<file path="src/rtl/vga_timing_pkg.sv">
// Shared VGA timing constants, counter types and the control bundle carried
// alongside each pixel through the framebuffer read pipeline.
package vga_timing_pkg;

  localparam int H_ACTIVE_DEF = 640;
  localparam int H_FP_DEF     = 16;
  localparam int H_SYNC_DEF   = 96;
  localparam int H_BP_DEF     = 48;
  localparam int V_ACTIVE_DEF = 480;
  localparam int V_FP_DEF     = 10;
  localparam int V_SYNC_DEF   = 2;
  localparam int V_BP_DEF     = 33;

  localparam int H_TOTAL      = H_ACTIVE_DEF + H_FP_DEF + H_SYNC_DEF + H_BP_DEF;
  localparam int V_TOTAL      = V_ACTIVE_DEF + V_FP_DEF + V_SYNC_DEF + V_BP_DEF;
  localparam int H_SYNC_START = H_ACTIVE_DEF + H_FP_DEF;
  localparam int H_SYNC_END   = H_SYNC_START + H_SYNC_DEF;
  localparam int V_SYNC_START = V_ACTIVE_DEF + V_FP_DEF;
  localparam int V_SYNC_END   = V_SYNC_START + V_SYNC_DEF;

  localparam int COUNT_W = 10;

  typedef logic [COUNT_W-1:0] h_count_t;
  typedef logic [COUNT_W-1:0] v_count_t;

  typedef struct packed {
    logic active;
    logic inImg;
    logic hsyncN;
    logic vsyncN;
    logic frameStart;
  } vga_ctrl_t;

  localparam vga_ctrl_t CTRL_IDLE = '{
    active:     1'b0,
    inImg:      1'b0,
    hsyncN:     1'b1,
    vsyncN:     1'b1,
    frameStart: 1'b0
  };

  // Half-open interval test [lo, hi).
  function automatic logic inRange(input int value, input int lo, input int hi);
    return (value >= lo) && (value < hi);
  endfunction

endpackage

</file>
<file path="src/rtl/sync_delay_line.sv">
// Fixed-depth shift register with a synchronous reset value; aligns the
// control bundle with data returned by the framebuffer memory.
module sync_delay_line #(
  parameter int               WIDTH       = 1,
  parameter int               DEPTH       = 1,
  parameter logic [WIDTH-1:0] RESET_VALUE = {WIDTH{1'b0}}
) (
  input  logic             clk,
  input  logic             reset,
  input  logic [WIDTH-1:0] dataIn,
  output logic [WIDTH-1:0] dataOut
);

  if (DEPTH < 1) begin : gen_badDepth
    $error("sync_delay_line: DEPTH must be at least 1");
  end

  logic [WIDTH-1:0] stage_r [DEPTH];

  // Shift chain; reset fills every stage with the idle value.
  always_ff @(posedge clk) begin
    if (reset) begin
      for (int i = 0; i < DEPTH; i++) begin
        stage_r[i] <= RESET_VALUE;
      end
    end else begin
      stage_r[0] <= dataIn;
      for (int i = 1; i < DEPTH; i++) begin
        stage_r[i] <= stage_r[i-1];
      end
    end
  end

  assign dataOut = stage_r[DEPTH-1];

endmodule

</file>
<file path="src/rtl/vga_framebuffer_scanner.sv">
// VGA raster generator that reads a centred grayscale image window from the
// framebuffer's second read port and drives the ADV7123 DAC pins.
module vga_framebuffer_scanner
  import vga_timing_pkg::*;
#(
  parameter int H_ACTIVE     = H_ACTIVE_DEF,
  parameter int H_FP         = H_FP_DEF,
  parameter int H_SYNC       = H_SYNC_DEF,
  parameter int H_BP         = H_BP_DEF,
  parameter int V_ACTIVE     = V_ACTIVE_DEF,
  parameter int V_FP         = V_FP_DEF,
  parameter int V_SYNC       = V_SYNC_DEF,
  parameter int V_BP         = V_BP_DEF,
  parameter int IMG_W        = 256,
  parameter int IMG_H        = 256,
  parameter int IMG_X0       = 192,
  parameter int IMG_Y0       = 112,
  parameter int IMG_BASE     = 0,
  parameter int ADDR_W       = 17,
  parameter int READ_LATENCY = 1
) (
  input  logic              clk,
  input  logic              reset,
  input  logic [7:0]        color,
  output logic [ADDR_W-1:0] address_vga,
  output logic [7:0]        vga_r,
  output logic [7:0]        vga_g,
  output logic [7:0]        vga_b,
  output logic              vga_hsync,
  output logic              vga_vsync,
  output logic              vga_blank_n,
  output logic              vga_sync_n,
  output logic              frame_start
);

  localparam int H_TOT    = H_ACTIVE + H_FP + H_SYNC + H_BP;
  localparam int V_TOT    = V_ACTIVE + V_FP + V_SYNC + V_BP;
  localparam int HS_START = H_ACTIVE + H_FP;
  localparam int HS_END   = HS_START + H_SYNC;
  localparam int VS_START = V_ACTIVE + V_FP;
  localparam int VS_END   = VS_START + V_SYNC;

  localparam h_count_t          H_LAST        = h_count_t'(H_TOT - 1);
  localparam v_count_t          V_LAST        = v_count_t'(V_TOT - 1);
  localparam logic [ADDR_W-1:0] IMG_ADDR_BASE = ADDR_W'(IMG_BASE);

  if (IMG_X0 + IMG_W > H_ACTIVE) begin : gen_badImgX
    $error("vga_framebuffer_scanner: image window exceeds visible width");
  end
  if (IMG_Y0 + IMG_H > V_ACTIVE) begin : gen_badImgY
    $error("vga_framebuffer_scanner: image window exceeds visible height");
  end
  if (READ_LATENCY < 1) begin : gen_badLatency
    $error("vga_framebuffer_scanner: READ_LATENCY must be at least 1");
  end
  if ((H_TOT > (1 << COUNT_W)) || (V_TOT > (1 << COUNT_W))) begin : gen_badTotals
    $error("vga_framebuffer_scanner: line or frame too long for counters");
  end

  h_count_t          hCount_r;
  v_count_t          vCount_r;
  logic [ADDR_W-1:0] pixIndex_r;
  logic [ADDR_W-1:0] address_r;
  logic              lineEnd_s;
  logic              frameEnd_s;
  vga_ctrl_t         ctrl_s;
  vga_ctrl_t         ctrlDly_s;
  logic [7:0]        gray_s;
  logic [7:0]        gray_r;
  logic              hsync_r;
  logic              vsync_r;
  logic              blankN_r;
  logic              frameStart_r;

  // Raster position decode for the current counter value.
  always_comb begin
    lineEnd_s         = (hCount_r == H_LAST);
    frameEnd_s        = lineEnd_s && (vCount_r == V_LAST);
    ctrl_s.active     = (int'(hCount_r) < H_ACTIVE) && (int'(vCount_r) < V_ACTIVE);
    ctrl_s.inImg      = inRange(int'(hCount_r), IMG_X0, IMG_X0 + IMG_W) &&
                        inRange(int'(vCount_r), IMG_Y0, IMG_Y0 + IMG_H);
    ctrl_s.hsyncN     = !inRange(int'(hCount_r), HS_START, HS_END);
    ctrl_s.vsyncN     = !inRange(int'(vCount_r), VS_START, VS_END);
    ctrl_s.frameStart = (hCount_r == h_count_t'(0)) && (vCount_r == v_count_t'(0));
  end

  // Horizontal and vertical raster counters.
  always_ff @(posedge clk) begin
    if (reset) begin
      hCount_r <= h_count_t'(0);
      vCount_r <= v_count_t'(0);
    end else if (lineEnd_s) begin
      hCount_r <= h_count_t'(0);
      vCount_r <= frameEnd_s ? v_count_t'(0) : vCount_r + v_count_t'(1);
    end else begin
      hCount_r <= hCount_r + h_count_t'(1);
    end
  end

  // Linear pixel index runs across line ends, so no row*width product is needed.
  always_ff @(posedge clk) begin
    if (reset) begin
      pixIndex_r <= {ADDR_W{1'b0}};
      address_r  <= IMG_ADDR_BASE;
    end else begin
      if (frameEnd_s) begin
        pixIndex_r <= {ADDR_W{1'b0}};
      end else if (ctrl_s.inImg) begin
        pixIndex_r <= pixIndex_r + ADDR_W'(1);
      end
      if (ctrl_s.inImg) begin
        address_r <= IMG_ADDR_BASE + pixIndex_r;
      end
    end
  end

  assign address_vga = address_r;

  // One stage covers the address register, the rest cover the memory read.
  sync_delay_line #(
    .WIDTH      ($bits(vga_ctrl_t)),
    .DEPTH      (READ_LATENCY + 1),
    .RESET_VALUE(CTRL_IDLE)
  ) u_ctrlDelay (
    .clk    (clk),
    .reset  (reset),
    .dataIn (ctrl_s),
    .dataOut(ctrlDly_s)
  );

  // Pixel masking: black outside the image window and during blanking.
  always_comb begin
    if (ctrlDly_s.active && ctrlDly_s.inImg) begin
      gray_s = color;
    end else begin
      gray_s = 8'h00;
    end
  end

  // Pin register stage.
  always_ff @(posedge clk) begin
    if (reset) begin
      gray_r       <= 8'h00;
      hsync_r      <= 1'b1;
      vsync_r      <= 1'b1;
      blankN_r     <= 1'b0;
      frameStart_r <= 1'b0;
    end else begin
      gray_r       <= gray_s;
      hsync_r      <= ctrlDly_s.hsyncN;
      vsync_r      <= ctrlDly_s.vsyncN;
      blankN_r     <= ctrlDly_s.active;
      frameStart_r <= ctrlDly_s.frameStart;
    end
  end

  assign vga_r       = gray_r;
  assign vga_g       = gray_r;
  assign vga_b       = gray_r;
  assign vga_hsync   = hsync_r;
  assign vga_vsync   = vsync_r;
  assign vga_blank_n = blankN_r;
  assign vga_sync_n  = 1'b0;
  assign frame_start = frameStart_r;

endmodule

</file>
<file path="config.mk">
export PLATFORM = asap7
export DESIGN_NAME = vga_framebuffer_scanner
export DESIGN_NICKNAME = d
export VERILOG_FILES = /design/src/rtl/vga_timing_pkg.sv /design/src/rtl/sync_delay_line.sv /design/src/rtl/vga_framebuffer_scanner.sv
export SDC_FILE = /design/constraint.sdc
export NUM_CORES = 1
export LEC_CHECK = 0
export BUFFER_PORTS_ARGS = -buffer_cell BUFx2_ASAP7_75t_R
export CAP_MARGIN = 20
export CORE_MARGIN = 1
export CORE_UTILIZATION = 55
export CORNER = BC
export DETAILED_ROUTE_END_ITERATION = 8
export HOLD_SLACK_MARGIN = 10.0
export PLACE_DENSITY = 0.88
export SLEW_MARGIN = 20
export SYNTH_ARGS = -nofsm -noshare
export SYNTH_HDL_FRONTEND = slang
export SYNTH_SLANG_ARGS = --single-unit
</file>
<file path="constraint.sdc">
# times in ps, capacitances in fF
create_clock -name clk -period 330 [get_ports clk]
set_input_delay 16.5 -clock clk [delete_from_list [all_inputs] [get_ports clk]]
set_output_delay 16.5 -clock clk [all_outputs]
set_load 5 [all_outputs]
</file>
==> out/results.ini, run 1 <==
[timing]
finalCritPeriodShare_pct = 80.82
rsz0062_at_grt = false
setup_slack_ps = 63.29
fin_worst_skew_ps = 4.465
whs_ps = 13.85
layout_min_cycle_time_ps = 266.7
slew_headroom_pct = 78.39
hold_viol = 0
maxSlewViolCount = 0
setup_viol = 0
tightest_slew_ps = 69.14
setup_tns_ps = 0
timing.fmax_mhz = 3749

[cts]
cts-resized-gates = 0
clockRootBuffer = BUFx2
clockBufferDepth = 2
clk_pin_slew_ps = 27
clk_latency_ps = 47
cts_setup_buffers = 0
cts_hold_buffers = 28
htree_levels = 3
cts-buffers-inserted = 9
cts.sinks = 76
cts_tree = built

[status]
status = complete, no violations

[global_routing]
grt_max_degree = 37
grt_remaining_overflow = 0
track_usage_pct = 7.347
grt_pass1_wl_um = 1219
grt_pass1_vias = 2773

[floorplanning]
start_util_pct = 57.02
die_h_um = 11.18
dieArea_um2 = 125.0
core_area_um2 = 81.31
dieWidth_um = 11.18
fp-row-count = 33
top_level_ports = 56

[pwr]
power_density_nw_per_um2 = 11240
peakVddDrop_mv = 3.243
leakagePower_uw = 0.03369

[drt]
drt-m2-wl_um = 291
drc = 0
ant_nets = 0
drt_iter0_drc = 87
wirelength_um = 716
viasPerCell = 6.409
m3_length_um = 330
via_count = 3006
wire_per_inst_um = 1.527
wl_m4_um = 68
dr.pass1.iters = 2

[yosys]
synth_area_um2 = 46.36
avgSynthCellArea_um2 = 0.1352
ys.flop_type = DFFHQNx1
synth_warnings = 1
ys_ff_latch = 76
synth_nets = 353
synth.distinct_cells = 26
seq_area_frac_synth_pct = 47.80
syn_inst = 343
synth-async-reset-ratio_pct = 0

[final_layout]
fin_util_pct = 65.30
areaGrowthSynthToFinish_pct = 14.53
layout.nets = 409
fin_area_um2 = 53.10
drive_above_1_share_pct = 39.45
antenna_cells = 0

[job]
drv_cap = 0

[placed_design]
gp_congestion = 0.5013
dp_hpwl_um = 476.8
place_area_um2 = 49.46
place_ws_ps = 63.53
port_buffers = 54

[hold_path]
hp-class = in2reg

[setup_path]
crit_slowest_cell = OR5x1
ff2ff_path_depth = 5
startpoint_type = flop
crit_fanout = 9
required_ps = 369
r2r-start = pixIndex_r[3]
r2r_end = pixIndex_r[11]
end_kind = flop
r2r_slack_ps = 63
crit_type = reg2reg
slowest_delay_ps = 60
path_cells = OR5x1 > OR5x1 > OR5x1 > XOR2x2 > AND2x2
arrival_ps = 306
crit_start = pixIndex_r[3]
cp-endpoint = pixIndex_r[11]
crit_path_frequent_cell = OR5x1

worst min path at each step:
stage | start | endpoint | slack, ps | cells after the start
3_5_place_dp | color[7] | vga_b[7] | 29 | 2
4_1_cts | color[6] | vga_b[6] | 12 | 5
3_3_place_gp | color[5] | vga_b[5] | 29 | 2
2_1_floorplan | color[0] | vga_b[0] | 17 | 1
5_1_grt | color[1] | vga_b[1] | 11 | 5
6_report | color[3] | vga_b[3] | 14 | 5
kinds of logic after synthesis:
kind of cell	synth area share (%)
and+or+nand+nor	26.57
buffers and inverters	10.03
DFF	47.80
AOI/OAI and AO/OA	11.35
xor gates and xnor gates	4.151
other	0.09434
cells in the mapped netlist, types with 3 or more instances:
cell type  number  share of area (%)
DFFHQNx1       76                 48
INVx1          39                3.7
BUFx2          36                5.7
NAND2x1        33                6.2
AND3x1         27                5.1
OA211x2        21                5.3
OR3x1          15                2.8
OAI21x1        14                3.5
AND2x2         12                2.3
OR4x1          11                2.4
OR5x1          11                2.8
OR2x2           7                1.3
NOR2x1          6                1.1
XNOR2x2         6                2.1
XOR2x2          6                2.1
AND3x2          3               0.66
AND4x1          3               0.66
AOI21x1         3               0.75
OA21x2          3               0.66
per-stage QoR:
stage | instances | power (µW)
after CTS | 469 | 598.8
after global routing | 469 | 612.6
after global placement | 426 | 380.6
after floorplan | 343 | 377.8
after detailed placement | 426 | 380.9
final | 469 | 596.7
cell usage in the layout, fill, tap and decap left out, drive strengths merged, types with 3 or more instances in the layout:
cell,instances
AND2,12
DFFHQN,76
INV,41
NAND2,33
AND3,30
NOR2,6
OAI21,14
AND4,3
XNOR2,6
OR3,15
OR4,11
AOI21,3
OA211,21
XOR2,6
OA21,3
BUF,97
OR2,7
OR5,11
state kept, by name, indices dropped and copies added (netlist names):
| name | cells |
|---|---|
| address_vga | 17 |
| pixIndex_r | 17 |
| hCount_r | 10 |
| u_ctrlDelay.stage_r | 10 |
| vCount_r | 10 |
| vga_b | 8 |
| frame_start | 1 |
| vga_blank_n | 1 |
| vga_hsync | 1 |
| vga_vsync | 1 |
layout make-up:
class | count | area [µm²]
multi-input cells | 188 | 19.51
inverters | 39 | 1.706
repair buffers | 84 | 6.153
tie cells | 1 | 0.04374
well taps | 66 | 1.925
fillers | 371 | 28.21
clock inverters | 2 | 0.1750
flip-flops and latches | 76 | 22.16
clock buffers | 13 | 1.429
worst max-delay path: cells and delay by family (launching register included):
family,cells,cell delay [ps]
xor+xnor,1,34
simple gates,4,168
flops,1,55
power by group:
part | leakage (µW) | switching (µW) | internal [µW]
sequential | 0.0123 | 2.43 | 347
combinational | 0.0202 | 10.9 | 11.3
clock | 0.00125 | 119 | 106
total | 0.0337 | 132 | 464
metal layers:
metal  track usage, %  vias to the layer above  part of all wire [%]
M1                  -                     1244                     -
M2              17.32                     1571                    41
M3              13.44                      166                    46
M4              2.143                       25                   9.5
M5              3.203                        0                   3.5
M6                  0                        0                     0
M7                  0                        -                     0
No activity file was read; power rests on OpenSTA's default activity.
==> run 2: changes to the inputs <==
CORE_UTILIZATION = 51   (was 55)
PLACE_DENSITY = 0.86   (was 0.88)
clock period = 230 ps   (was 330 ps; I/O delays follow)
==> out/results.ini, run 2 (synthesized netlist as in run 1, its figures left out) <==
[final_layout]
areaGrowthSynthToFinish_pct = 22.74
layout_common_cells = BUFx2 (99), DFFHQNx1 (74), INVx1 (39)
fin_util_pct = 63.36
drive_above_1_share_pct = 45.25
fillers = 405
layout.nets = 447
mostFrequentLayoutCell = BUFx2
antenna_cells = 0

[floorplanning]
top_level_ports = 56
start_util_pct = 51.62
fp-row-count = 35
dieWidth_um = 11.53
dieArea_um2 = 133.0
core_area_um2 = 89.81
die_h_um = 11.53

[setup_path]
ff2ff_path_depth = 6
end_kind = flop
path_delay_family = simple AND/OR/NAND/NOR gates
crit_fanout = 6
crit_path_frequent_cell = OR5x1
path_cells = OR5x1 > OR5x1 > OR5x1 > BUFx6f > OAI21x1 > AND3x2
crit_type = reg2reg
crit_slowest_cell = OR5x1
startpoint_type = flop
path_depth = 6
r2r-start = pixIndex_r[4]
required_ps = 269
arrival_ps = 270
slowest_delay_ps = 46
crit_buf_inv = 1
crit_start = pixIndex_r[4]

[drt]
drt_iter0_drc = 78
wire_per_inst_um = 1.531
m3_length_um = 390
wirelength_um = 784
dr.pass1.iters = 3
drt-m2-wl_um = 301
wl_m4_um = 66
via_count = 3208
drc = 0
ant_nets = 0
viasPerCell = 6.266

[cts]
htree_levels = 3
clockBufferDepth = 2
clockRootBuffer = BUFx2
cts-buffers-inserted = 9
clk_pin_slew_ps = 29
cts.sinks = 76
cts_tree = built
clk_latency_ps = 48

[timing]
tightest_slew_ps = 68.92
setup_tns_ps = -0.8940
hold_viol = 0
timing.fmax_mhz = 4331
whs_ps = 13.37
setup_viol = 1
setup_slack_ps = -0.8940
slew_headroom_pct = 78.46
layout_min_cycle_time_ps = 230.9
maxSlewViolCount = 0
fin_worst_skew_ps = 4.352
rsz0062_at_grt = true
finalCritPeriodShare_pct = 100.4

[global_routing]
grt_max_degree = 37
grt_pass1_vias = 3013
grt_remaining_overflow = 0
grt_pass1_wl_um = 1337
track_usage_pct = 7.540

[placed_design]
dp_hpwl_um = 526.9
port_buffers = 54
gp_congestion = 0.5091

[status]
status = complete, but fails checks
violations = negative setup slack

[hold_path]
hp-class = in2reg
hold_depth = 5
hold_start = reset

[pwr]
peakVddDrop_mv = 7.057
power_density_nw_per_um2 = 16030
leakagePower_uw = 0.03914
fin_total_pwr_uw = 912.0

[job]
drv_cap = 0

[run 2: cell types whose count changed in the layout (fill, tap and decap cells not counted)]
cell / before / now
DFFHQNx1: 76 / 74
INVx6: 0 / 1
INVx3: 1 / 2
BUFx3: 2 / 30
BUFx2: 92 / 99
BUFx4f: 0 / 1
BUFx24: 0 / 1
DFFHQNx2: 0 / 2
BUFx6f: 0 / 2
INVx5: 1 / 0
BUFx12: 3 / 2
[run 2: path summary, 6_finish.rpt]
check	to	slack, ps
worst max register to register	pixIndex_r[14]	-0.9
worst min register to register	u_ctrlDelay.stage_r[0][7]	29
worst min-delay path	frame_start	13
worst max-delay path	pixIndex_r[14]	-0.9
[run 2: what timing repair did]
action	4_1_cts	5_1_grt
setup endpoints to repair	2	3
setup buffers	1	3
hold buffers	36	0
pin swaps	2	1
gates cloned	0	0
resized for setup	0	0
hold endpoints to repair	14	0
[run 2: power breakdown]
part | leakage (µW) | internal (µW) | switching, µW
registers | 0.0123 | 499 | 1.75
logic | 0.0252 | 20.9 | 18.7
clock network | 0.00159 | 188 | 183
[run 2: through the flow]
step / worst slack, ps / instances / area [µm²]
after floorplan: -11.52 / 343 / 46.45
after global placement: -0.3616 / 456 / 51.99
after detailed placement: -3.654 / 456 / 51.99
after CTS: 0.05634 / 509 / 56.64
after global routing: -6.690 / 512 / 56.91
final: -0.8940 / 512 / 56.91
[run 2: layout make-up]
type / count / area, µm² / area share [%]
clock buffer: 13 / 1.677 / 2.946
tie: 1 / 0.04374 / 0.07686
timing repair buffer: 122 / 9.477 / 16.65
clock inverter: 3 / 0.2624 / 0.4612
multi-input combinational: 188 / 19.51 / 34.28
sequential: 76 / 22.19 / 39.00
tap: 70 / 2.041 / 3.587
inverter: 39 / 1.706 / 2.998
[run 2: per-layer routing]
layer	part of all wire [%]	track usage (%)
M4	8.4	2.003
M2	38	16.41
M3	50	15.34
M7	0	0
M6	0	0
M5	3.2	3.035
[run 2: worst reg2reg max path, stage delays in order (launching register included)]
cell and delay [ps]:
DFFHQNx1 42, OR5x1 45, OR5x1 37, OR5x1 46, BUFx6f 21, OAI21x1 10, AND3x2 21
